===== config.mk =====
export PLATFORM = asap7
export DESIGN_NAME = seg_scan_ctrl_flat
export DESIGN_NICKNAME = d
export VERILOG_FILES = /design/src/rtl/seg_scan_if.sv /design/src/rtl/seg_scan_ctrl.sv /design/src/flat_wrapper.sv
export SDC_FILE = /design/constraint.sdc
export NUM_CORES = 1
export LEC_CHECK = 0
export BUFFER_PORTS_ARGS = -buffer_cell BUFx2_ASAP7_75t_R
export CORE_MARGIN = 1
export CORE_UTILIZATION = 64
export CORNER = BC
export CTS_BUF_LIST = BUFx2_ASAP7_75t_R BUFx4_ASAP7_75t_R BUFx8_ASAP7_75t_R
export DETAILED_ROUTE_END_ITERATION = 16
export PLACE_DENSITY = 0.95
export SYNTH_ARGS = -nofsm -noshare
export SYNTH_HDL_FRONTEND = slang
export SYNTH_SLANG_ARGS = --single-unit
export TNS_END_PERCENT = 50

===== constraint.sdc =====
# times in ps, capacitances in fF
create_clock -name clk -period 440 [get_ports clk]
set_input_delay 44 -clock clk [delete_from_list [all_inputs] [get_ports clk]]
set_output_delay 44 -clock clk [all_outputs]
set_load 1 [all_outputs]

===== src/rtl/seg_scan_if.sv =====
// Bus bundle between the seven-segment scan controller and its surroundings:
// digit writes, enables, the external decoder loop and the display drive lines.
interface seg_scan_if;
  logic       run;
  logic       wr_en;
  logic [2:0] wr_addr;
  logic [3:0] wr_data;
  logic [7:0] en_mask;
  logic [7:0] dp;
  logic [3:0] code;
  logic [7:0] patt_in;
  logic [7:0] seg;
  logic [7:0] an;
  logic       frame_done;

  modport slave (
    input  run, wr_en, wr_addr, wr_data, en_mask, dp, patt_in,
    output code, seg, an, frame_done
  );

  modport master (
    output run, wr_en, wr_addr, wr_data, en_mask, dp, patt_in,
    input  code, seg, an, frame_done
  );
endinterface


===== src/rtl/seg_scan_ctrl.sv =====
// Time-multiplexed scan controller for a common-anode seven-segment display, with a
// dead-time phase before each digit and a one-cycle end-of-frame pulse.
module seg_scan_ctrl #(
  parameter int unsigned DIGITS    = 8,
  parameter int unsigned SCAN_DIV  = 50000,
  parameter int unsigned GHOST_CYC = 500
) (
  input logic       clk,
  input logic       rst_n,
  seg_scan_if.slave bus
);

  localparam int unsigned CntMax = (SCAN_DIV > GHOST_CYC) ? SCAN_DIV : GHOST_CYC;
  localparam int unsigned CntW   = (CntMax > 1) ? $clog2(CntMax) : 1;

  localparam logic [CntW-1:0] ShowLast  = CntW'(SCAN_DIV - 1);
  localparam logic [CntW-1:0] GhostLast = CntW'((GHOST_CYC == 0) ? 0 : GHOST_CYC - 1);
  localparam logic [2:0]      IdxLast   = 3'(DIGITS - 1);

  typedef enum logic [1:0] {StIdle, StGhost, StShow} state_e;

  state_e          state_q, state_d;
  logic [2:0]      idx_q, idx_d;
  logic [CntW-1:0] cnt_q, cnt_d;
  logic [7:0]      an_q, an_d;
  logic            frame_done_q, frame_done_d;
  logic [3:0]      mem_q [DIGITS];

  logic show_end;
  logic wr_hit;

  assign show_end = (state_q == StShow) && (cnt_q == ShowLast);
  assign wr_hit   = bus.wr_en && ({29'd0, bus.wr_addr} < DIGITS);

  always_comb begin
    state_d      = state_q;
    idx_d        = idx_q;
    cnt_d        = cnt_q;
    frame_done_d = 1'b0;
    an_d         = 8'hFF;

    // Dropping run wins over any terminal count in the same cycle.
    if (!bus.run) begin
      state_d = StIdle;
      idx_d   = '0;
      cnt_d   = '0;
    end else begin
      unique case (state_q)
        StIdle: begin
          state_d = (GHOST_CYC == 0) ? StShow : StGhost;
          idx_d   = '0;
          cnt_d   = '0;
        end
        StGhost: begin
          if (cnt_q == GhostLast) begin
            cnt_d   = '0;
            state_d = StShow;
          end else begin
            cnt_d = cnt_q + CntW'(1);
          end
        end
        StShow: begin
          if (show_end) begin
            cnt_d        = '0;
            idx_d        = (idx_q == IdxLast) ? 3'd0 : idx_q + 3'd1;
            state_d      = (GHOST_CYC == 0) ? StShow : StGhost;
            frame_done_d = (idx_q == IdxLast);
          end else begin
            cnt_d = cnt_q + CntW'(1);
          end
        end
        default: state_d = StIdle;
      endcase
    end

    // A masked digit keeps its slot time but its anode stays dark.
    if (state_d == StShow) begin
      an_d[idx_d] = ~bus.en_mask[idx_d];
    end
  end

  always_ff @(posedge clk or negedge rst_n) begin
    if (!rst_n) begin
      state_q      <= StIdle;
      idx_q        <= '0;
      cnt_q        <= '0;
      an_q         <= 8'hFF;
      frame_done_q <= 1'b0;
    end else begin
      state_q      <= state_d;
      idx_q        <= idx_d;
      cnt_q        <= cnt_d;
      an_q         <= an_d;
      frame_done_q <= frame_done_d;
    end
  end

  always_ff @(posedge clk or negedge rst_n) begin
    if (!rst_n) begin
      for (int i = 0; i < int'(DIGITS); i++) begin
        mem_q[i] <= '0;
      end
    end else if (wr_hit) begin
      mem_q[bus.wr_addr] <= bus.wr_data;
    end
  end

  // The decoder's own decimal-point bit is deliberately discarded.
  logic unused_dec_dp;
  assign unused_dec_dp = bus.patt_in[7];

  assign bus.code       = mem_q[idx_q];
  assign bus.seg        = (state_q == StShow) ? {~bus.dp[idx_q], bus.patt_in[6:0]} : 8'hFF;
  assign bus.an         = an_q;
  assign bus.frame_done = frame_done_q;

endmodule

===== src/flat_wrapper.sv =====
// flat-port wrapper written by rule: the top's interface ports become plain ports
module seg_scan_ctrl_flat 
#(
  parameter int unsigned DIGITS    = 8,
  parameter int unsigned SCAN_DIV  = 50000,
  parameter int unsigned GHOST_CYC = 500
)
  (clk, rst_n, bus_run, bus_wr_en, bus_wr_addr, bus_wr_data, bus_en_mask, bus_dp, bus_patt_in, bus_code, bus_seg, bus_an, bus_frame_done);
  seg_scan_if bus_i ();
  input logic clk;
  input logic rst_n;
  input wire logic [$bits(bus_i.run)-1:0] bus_run;
  input wire logic [$bits(bus_i.wr_en)-1:0] bus_wr_en;
  input wire logic [$bits(bus_i.wr_addr)-1:0] bus_wr_addr;
  input wire logic [$bits(bus_i.wr_data)-1:0] bus_wr_data;
  input wire logic [$bits(bus_i.en_mask)-1:0] bus_en_mask;
  input wire logic [$bits(bus_i.dp)-1:0] bus_dp;
  input wire logic [$bits(bus_i.patt_in)-1:0] bus_patt_in;
  output wire logic [$bits(bus_i.code)-1:0] bus_code;
  output wire logic [$bits(bus_i.seg)-1:0] bus_seg;
  output wire logic [$bits(bus_i.an)-1:0] bus_an;
  output wire logic [$bits(bus_i.frame_done)-1:0] bus_frame_done;
  assign bus_i.run = bus_run;
  assign bus_i.wr_en = bus_wr_en;
  assign bus_i.wr_addr = bus_wr_addr;
  assign bus_i.wr_data = bus_wr_data;
  assign bus_i.en_mask = bus_en_mask;
  assign bus_i.dp = bus_dp;
  assign bus_i.patt_in = bus_patt_in;
  assign bus_code = bus_i.code;
  assign bus_seg = bus_i.seg;
  assign bus_an = bus_i.an;
  assign bus_frame_done = bus_i.frame_done;
  seg_scan_ctrl #(.DIGITS(DIGITS), .SCAN_DIV(SCAN_DIV), .GHOST_CYC(GHOST_CYC)) u_core (.clk(clk), .rst_n(rst_n), .bus(bus_i));
endmodule

==> impl_metrics.tcl, run 1 <==
set metrics [dict create \
    status "finished clean" \
    cts-resized-gates 0 \
    grt_util_all_layers_pct 10.0 \
    grt_pass1_wl_um 1630 \
    die_width_um 11.2 \
    slew_headroom_pct 34.6 \
    fin_crit_ps 333 \
    diodes 0 \
    wire_per_inst_um 1.75 \
    hpwl_um 731 \
    cts_root_buffer "BUFx2" \
    pwr_density_cell_nw_per_um2 6770 \
    rows 33 \
    hold_class "in2reg" \
    clk_pin_slew_ps 25 \
    synth.top_cell.area_share_pct 43.8 \
    h-tree-depth 3 \
    crit_cells 5 \
    cp-endpoint "bus_seg[7]" \
    finalHoldViolations 0 \
    synth-seq-cells 62 \
    rrSetupSlack_ps 143 \
    post-cts-setup-buffer-count 0 \
    rr_endpoint "u_core.cnt_q[15]" \
    holdBufCountCts 0 \
    cts_buffers 9 \
    layout-drive-gt1-share_pct 29.2 \
    cp_data_required_time_ps 396 \
    ys_seq_area_share_pct 43.8 \
    sw_frac_of_total_pct 33.3 \
    drt-total-wl_um 984 \
    critical-path-top-delay-family "flip-flops" \
    cp_num_buf_inv 2 \
    io_pins 56 \
    ant_nets 0 \
    drt_iter0_drc 97 \
    rsz0062_at_grt "false" \
    crit_type "reg2out" \
    clk_latency_ps 45 \
    die-area_um2 124 \
    final_common_cell "BUFx2" \
    seq_power_share_pct 50.7 \
    yosysWarnings 1 \
    synth_area_per_cell_um2 0.138 \
    via_count 3984 \
    finalSetupViolCount 0 \
    fin_tns_setup_ps 0 \
    numPortBuffers 54 \
    drc 0 \
    fmax_ghz 3.00 \
    cts_tree "done" \
    startpoint_type "flip-flop" \
    syn_to_final_growth_pct 14.6 \
    clock-sinks 62 \
    grt_max_degree 63 \
    pwr-share-comb_pct 23.0 \
    route.m4.wl_um 116 \
    rr_startpoint "u_core.state_q[1]" \
    yosys-top-cells-area "DFFASRHQNx1 44%, NAND2x1 7.5%, AO21x1 4.4%" \
    critPathMaxFanout 17 \
    gp_congestion 0.591 \
    m2_length_um 313 \
    mostFrequentLayoutCells "64 x BUFx2, 62 x DFFASRHQNx1, 62 x TIEHIx1" \
    clk_path_buf_depth 2 \
    reg2regPathDepth 7 \
    cp-startpoint "u_core.idx_q[0]" \
    critPathMaxStageDelay_ps 82 \
    syn-cell-area_um2 53.6 \
    fin_skew_ps 4.17 \
    core_um2 81.3 \
    holdWs_ps 19.1 \
    end_kind "output pin" \
    switchingPower_mw 0.138 \
    die_y_um 11.2 \
    wl_m3_um 508 \
    clkPwrFrac_pct 26.3 \
    first_pass_iters 4 \
    period_share_pct 75.7 \
    p_int_mw 0.278 \
    irDropWorstVdd_uv 2320 \
    final_nets 527 \
    start_util_pct 66.0 \
    overflow 0 \
    first_global_vias 3676 \
    via_per_inst 7.09 \
    crit_chain "INVx1, OA211x2, OA21x2, OR4x1, BUFx2" \
    synth_cells 388 \
    drv_slew 0 \
    crit_slowest_cell "DFFASRHQNx1" \
    maxCapViolCount 0 \
    cp.arrival_ps 289 \
    worst_pin_slew_ps 209 \
    leakagePower_nw 30.3 \
    yosys.area.top_type "DFFASRHQNx1" \
    yosys.cell_types.count 29 \
]
==> worst reg2reg max path, stage by stage, from the launching register on <==
cell	delay [ps]
DFFASRHQNx1	77
NOR2x1	33
AO21x1	33
OR4x1	41
OR3x1	33
OR3x1	27
XOR2x2	26
AND2x2	14
==> cell families after synthesis <==
family | synth area share, %
other cells | 0.0815
flops | 43.8
xor+xnor | 1.49
compound gates | 19.2
simple gates | 28.8
buf+inv | 6.58
==> registers in the layout, indices dropped and copies added, names as in the netlist <==
register,cells
u_core.mem_q,32
u_core.bus.frame_done,1
u_core.cnt_q,16
u_core.bus.an,8
u_core.state_q,2
u_core.idx_q,3
==> through the flow <==
stage | area [µm²] | util [%] | power (mW) | std cells | setup WS (ps)
after floorplan | 56.3 | - | 0.288 | 449 | 180
after global placement | 60.4 | 74.3 | 0.308 | 547 | 154
after detailed placement | 60.4 | 74.3 | 0.311 | 547 | 152
after CTS | 61.5 | 75.6 | 0.416 | 562 | 112
after global routing | 61.5 | 75.6 | 0.430 | 562 | 100
final | 61.5 | 75.6 | 0.416 | 562 | 107
==> cell usage after synthesis, drive strengths merged <==
| master | n |
|---|---|
| TIEHI | 1 |
| OAI21 | 8 |
| NOR2 | 27 |
| OR5 | 2 |
| AND5 | 3 |
| OA211 | 17 |
| XOR2 | 4 |
| NAND3 | 3 |
| OA21 | 22 |
| XNOR2 | 1 |
| AOI21 | 2 |
| NAND2 | 46 |
| AND4 | 14 |
| OA31 | 8 |
| AND3 | 24 |
| AO21 | 27 |
| AO221 | 2 |
| AO22 | 1 |
| OR3 | 24 |
| AND2 | 12 |
| AO31 | 1 |
| DFFASRHQN | 62 |
| BUF | 23 |
| INV | 39 |
| OR2 | 8 |
| AO33 | 1 |
| OR4 | 6 |
==> per-layer routing <==
layer  GRT usage, %  part of all wire (%)  vias up
M6                0                     0        0
M5             3.43                   4.6        0
M3             21.0                    52      327
M1                -                     -     1478
M7                0                     0        -
M4             2.78                    12       49
M2             21.6                    32     2130
==> power by group through the flow <==
stage          Clock [mW]  Combinational [mW]  Sequential (mW)
4_1_cts             0.110              0.0954            0.211
6_report            0.109              0.0959            0.211
5_1_grt             0.117               0.100            0.212
3_5_place_dp            0              0.0948            0.216
3_3_place_gp            0              0.0932            0.215
2_1_floorplan           0              0.0752            0.213
==> how the worst min path moves through the flow <==
| stage | to | startpoint | depth (start not counted) | slack (ps) |
|---|---|---|---|---|
| finish | u_core.mem_q[5] | bus_wr_data[1] | 2 | 19 |
| global route | u_core.mem_q[5] | bus_wr_data[1] | 2 | 17 |
| CTS | u_core.mem_q[5] | bus_wr_data[1] | 2 | 20 |
| detailed placement | u_core.mem_q[22] | u_core.mem_q[22] | 2 | 48 |
| global placement | u_core.mem_q[22] | u_core.mem_q[22] | 2 | 48 |
| floorplan | u_core.bus.an[0] | rst_n | 0 | 18 |
==> area by class of cell <==
class | count | area (µm²)
Multi-Input combinational cell | 263 | 26.6
Clock buffer | 10 | 0.729
Timing Repair Buffer | 55 | 4.02
Tap cell | 66 | 1.92
Sequential cell | 62 | 23.5
Tie cell | 62 | 2.71
Inverter | 39 | 1.71
Clock inverter | 5 | 0.321
Fill cell | 394 | 19.8
Power figures use the tool's default switching activity.
==> run 2: changes to the inputs <==
Settings changed: ABC_AREA set to 1, CORE_UTILIZATION 64 to 60, PLACE_DENSITY 0.95 to 0.94.
Clock period 440 ps to 330 ps, I/O delays scaled along.
==> impl_metrics.tcl, run 2 <==
set metrics [dict create \
    wire_per_inst_um 1.62 \
    yosys.cell_types.count 33 \
    crit_type "reg2out" \
    synth_commonest_cells "78 x AO21x1, 65 x NOR2x1, 62 x DFFASRHQNx1, 46 x INVx1, 39 x NAND2x1" \
    period_share_pct 88.0 \
    top_usage_layer "M3" \
    grt_max_degree 63 \
    grt_pass1_wl_um 1650 \
    io_pins 56 \
    diodes 0 \
    yosysWarnings 1 \
    fmax_ghz 3.44 \
    fin_skew_ps 3.91 \
    cp_data_required_time_ps 297 \
    finalSetupViolCount 0 \
    leakagePower_nw 31.7 \
    irDropWorstVdd_uv 2490 \
    maxCapViolCount 0 \
    fin_tns_setup_ps 0 \
    regMostFlops "u_core.mem_q" \
    ys_seq_area_share_pct 42.0 \
    gp_congestion 0.554 \
    globalRoutem4Util_pct 2.72 \
    synth-seq-cells 62 \
    layout-drive-gt1-share_pct 24.4 \
    yosysMostFrequentCell "AO21x1" \
    crit_slowest_cell "DFFASRHQNx1" \
    cts_tree "done" \
    ant_nets 0 \
    synth_flop_cell "DFFASRHQNx1" \
    first_pass_iters 4 \
    rr_startpoint "u_core.idx_q[0]" \
    syn-cell-area_um2 56.0 \
    clk_latency_ps 46 \
    cts_buffers 9 \
    slew_headroom_pct 32.3 \
    die-area_um2 136 \
    via_per_inst 6.52 \
    largest_reg_flops 32 \
    cp.arrival_ps 257 \
    drc 0 \
    drt_iter0_drc 44 \
    setup_ws_ps 39.6 \
    reg2regPathDepth 8 \
    final_nets 570 \
    critical-path-top-delay-family "flip-flops" \
    wl_m3_um 504 \
    final_common_cell "AO21x1" \
    finalHoldViolations 0 \
    mostFrequentLayoutCells "78 x AO21x1, 65 x NOR2x1, 64 x BUFx2" \
    cts_root_buffer "BUFx2" \
    fillerInstances 435 \
    die_width_um 11.7 \
    crit_chain "INVx1, OA21x2, AO21x1, OA21x2, OAI21x1, BUFx2" \
    rrSetupSlack_ps 68 \
    route.m4.wl_um 109 \
    h-tree-depth 3 \
    rows 35 \
    critPathMaxFanout 14 \
    clock-sinks 62 \
    fin_crit_ps 290 \
    min_from "bus_wr_data[0]" \
    dp.cells 593 \
    synth_cells 427 \
    die_y_um 11.7 \
    critPathMaxStageDelay_ps 72 \
    hpwl_um 735 \
    via_count 3979 \
    use_m3_pct 19.8 \
    cp_common_cell "OA21x2" \
    core_um2 90.8 \
    rr_endpoint "u_core.bus.an[6]" \
    drt-total-wl_um 986 \
    yosys.area.top_type "DFFASRHQNx1" \
    holdPathEnd "u_core.mem_q[12]" \
    clk_path_buf_depth 2 \
    synth.top_cell.area_share_pct 42.0 \
    syn_to_final_growth_pct 15.1 \
    first_global_vias 3791 \
    synth_area_per_cell_um2 0.131 \
    start_util_pct 61.6 \
    grt_util_all_layers_pct 9.22 \
    startpoint_type "flip-flop" \
    yosys-top-cells-area "DFFASRHQNx1 42%, AO21x1 12%, NOR2x1 10%" \
    end_kind "output pin" \
    cp_num_buf_inv 2 \
    m2_length_um 347 \
    overflow 0 \
    pwr_density_cell_nw_per_um2 8780 \
    rsz0062_at_grt "false" \
    m2_usage_pct 19.8 \
    ys_async_sr_fraction_pct 100 \
    finalNonFillerCells 610 \
    status "finished clean" \
    worst_pin_slew_ps 217 \
    clk_pin_slew_ps 27 \
    drv_slew 0 \
    hold_class "in2reg" \
    numPortBuffers 54 \
    hold_depth 2 \
    pre_cts_slack_ps 77.3 \
]
run 2: changes by cell type after synthesis, moves of 8 or more:
| cell | before | now |
|---|---|---|
| AND4x1 | 14 | 2 |
| OA31x2 | 8 | 0 |
| AO21x1 | 27 | 78 |
| NOR2x1 | 27 | 65 |
| OR3x1 | 24 | 0 |
| OAI21x1 | 8 | 22 |
| AND3x1 | 24 | 12 |
| OA211x2 | 17 | 4 |
run 2: metal layers:
layer,vias up,part of all wire [%]
M6,0,0
M7,-,0
M2,2138,35
M4,31,11
M1,1539,-
M3,271,51
M5,0,2.4
run 2: kinds of logic after synthesis:
family / count (synthesis) / share of synthesized area, %
buffers and inverters: 72 / 7.19
flip-flops: 62 / 42.0
XOR/XNOR: 7 / 2.01
AND/OR/NAND/NOR: 151 / 24.9
AO/OA/AOI/OAI: 134 / 23.8
other: 1 / 0.0782
run 2: layout make-up:
type	count	area, µm²	share of cell area (%)
Sequential cell	62	23.5	36.5
Inverter	51	2.30	3.58
Tap cell	70	2.04	3.17
Clock inverter	7	0.598	0.928
Clock buffer	9	0.656	1.02
Multi-Input combinational cell	292	28.4	44.1
Tie cell	62	2.71	4.21
Timing Repair Buffer	57	4.18	6.50
run 2: worst max path at each step:
stage                      from  slack [ps]  cells past startpoint               end
6_report        u_core.idx_q[0]          40                      6        bus_seg[7]
3_3_place_gp    u_core.idx_q[0]          80                      8  u_core.bus.an[6]
2_1_floorplan  u_core.cnt_q[14]         105                     10  u_core.bus.an[0]
5_1_grt         u_core.idx_q[0]          32                      6        bus_seg[7]
3_5_place_dp    u_core.idx_q[0]          77                      8  u_core.bus.an[2]
4_1_cts         u_core.idx_q[0]          42                      6        bus_seg[7]
run 2: power breakdown:
| part | switching, mW | internal, mW |
|---|---|---|
| Combinational | 0.0553 | 0.0637 |
| Clock | 0.118 | 0.0508 |
| Sequential | 0.0250 | 0.253 |
| Total | 0.198 | 0.367 |
run 2: metrics by stage:
stage	power [mW]	hold WS (ps)	cell area (µm²)	util [%]
finish	0.566	6.37	64.4	70.9
global route	0.583	3.52	64.4	70.9
CTS	0.566	0.181	64.3	70.8
detailed placement	0.402	42.7	63.1	69.4
global placement	0.399	42.2	63.1	69.4
floorplan	0.374	7.21	58.6	-
run 2: timing repair:
| action | CTS | global route |
|---|---|---|
| endpoints found under the hold margin | 0 | 1 |
| hold buffers | 0 | 1 |
| setup buffers | 0 | 0 |
| gates resized for setup | 0 | 0 |
==> run 3: changes to the inputs <==
Settings changed: CORE_UTILIZATION 60 to 59, CTS_BUF_LIST BUFx2_ASAP7_75t_R BUFx4_ASAP7_75t_R BUFx8_ASAP7_75t_R to BUFx16f_ASAP7_75t_R, PLACE_DENSITY 0.94 to 0.93.
==> impl_metrics.tcl, run 3 (same netlist as run 2, synthesis figures left out) <==
set metrics [dict create \
    clk_latency_ps 38 \
    rows 35 \
    drv_slew 0 \
    drt_iter0_drc 74 \
    maxCapViolCount 0 \
    drt-total-wl_um 1040 \
    finalHoldViolations 0 \
    startpoint_type "flip-flop" \
    die_width_um 11.7 \
    mostFrequentLayoutCells "78 x AO21x1, 65 x NOR2x1, 62 x DFFASRHQNx1, 62 x TIEHIx1, 54 x BUFx2" \
    cts_buffers 9 \
    die-area_um2 138 \
    cts-resized-gates 0 \
    end_kind "output pin" \
    pwr_density_cell_nw_per_um2 12000 \
    fillerInstances 429 \
    grt_max_degree 50 \
    post-cts-setup-buffer-count 0 \
    rr_endpoint "u_core.bus.an[0]" \
    fin_tns_setup_ps 0 \
    overflow 0 \
    clock-sinks 62 \
    total_power_mw 0.799 \
    layout-drive-gt1-share_pct 24.4 \
    leakagePower_nw 34.2 \
    grt_pass1_wl_um 1730 \
    worst_pin_slew_ps 130 \
    hold_class "in2async" \
    clk_path_buf_depth 2 \
    holdBufCountCts 0 \
    wire_per_inst_um 1.71 \
    slew_headroom_pct 59.5 \
    fin_skew_ps 3.77 \
    drc 0 \
    ant_nets 0 \
    cts_root_buffer "BUFx16f" \
    cts_tree "done" \
    final_common_cell "AO21x1" \
    rr_startpoint "u_core.idx_q[0]" \
    final_nets 570 \
    clk_pin_slew_ps 9 \
    rsz0062_at_grt "false" \
    finalSetupViolCount 0 \
    cp.arrival_ps 258 \
    numPortBuffers 54 \
    largest_reg_flops 32 \
    diodes 0 \
    critPathMaxFanout 19 \
    syn_to_final_growth_pct 18.9 \
    crit_type "reg2out" \
    first_pass_iters 4 \
    regMostFlops "u_core.mem_q" \
    reg2regPathDepth 8 \
    irDropWorstVdd_uv 4040 \
    status "finished clean" \
    io_pins 56 \
    start_util_pct 61.3 \
    hpwl_um 770 \
    grt_util_all_layers_pct 9.65 \
    cp-startpoint "u_core.idx_q[1]" \
    h-tree-depth 3 \
    fin_crit_ps 291 \
    core_um2 91.3 \
    first_global_vias 3750 \
    via_count 3965 \
    die_y_um 11.7 \
    gp_congestion 0.542 \
    fmax_ghz 3.43 \
    cp_data_required_time_ps 297 \
    rrSetupSlack_ps 73 \
    period_share_pct 88.3 \
    via_per_inst 6.50 \
]
-- run 3: changes by cell type in the layout (fill, tap and decap cells not counted) --
| cell | change |
|---|---|
| BUFx16f | +9 |
| INVx5 | -2 |
| BUFx2 | -10 |
| BUFx3 | +1 |
| INVx2 | +3 |
| INVx3 | -1 |
-- run 3: per-stage QoR --
| step | utilization (%) | instances | setup slack [ps] | instance area, µm² | hold WS, ps |
|---|---|---|---|---|---|
| 2_1_floorplan | - | 488 | 105 | 58.6 | 7.21 |
| 3_3_place_gp | 69.1 | 594 | 84.0 | 63.1 | 38.6 |
| 3_5_place_dp | 69.1 | 594 | 81.4 | 63.1 | 38.4 |
| 4_1_cts | 72.8 | 610 | 42.7 | 66.5 | 2.68 |
| 5_1_grt | 72.8 | 610 | 30.8 | 66.5 | 1.05 |
| 6_report | 72.8 | 610 | 38.6 | 66.5 | 2.29 |
-- run 3: worst max path at each step --
stage	slack, ps	endpoint	cells after the start
floorplan	105	u_core.bus.an[0]	10
global placement	84	u_core.bus.an[7]	8
detailed placement	81	u_core.bus.an[3]	8
CTS	43	bus_code[3]	6
global route	31	bus_code[3]	6
finish	39	bus_code[3]	6
-- run 3: final cells by class --
class	instances	area [µm²]	area share (%)
Tap cell	70	2.04	3.07
Multi-Input combinational cell	292	28.4	42.7
Clock inverter	7	0.496	0.745
Inverter	51	2.30	3.46
Timing Repair Buffer	57	4.20	6.31
Clock buffer	9	2.89	4.34
Tie cell	62	2.71	4.08
Sequential cell	62	23.5	35.3
-- run 3: power by group --
group	switching (mW)	leakage [nW]	total, mW	internal [mW]
Clock	0.142	3.26	0.398	0.256
Sequential	0.0256	6.99	0.282	0.256
Combinational	0.0556	23.9	0.119	0.0638
Total	0.223	34.2	0.799	0.576
-- run 3: routing by layer --
| layer | track usage, % | vias up | routed length [µm] |
|---|---|---|---|
| M1 | - | 1539 | - |
| M2 | 20.8 | 2161 | 352 |
| M3 | 20.4 | 233 | 543 |
| M4 | 3.13 | 32 | 119 |
| M5 | 2.78 | 0 | 29 |
| M6 | 0 | 0 | 0 |
| M7 | 0 | - | 0 |
-- run 3: critical path, cell delays in order, from the launching register on --
cell and delay, ps:
DFFASRHQNx1 70, INVx1 58, AO21x1 31, AO21x1 18, AO21x1 18, NAND2x1 9
BUFx2 14
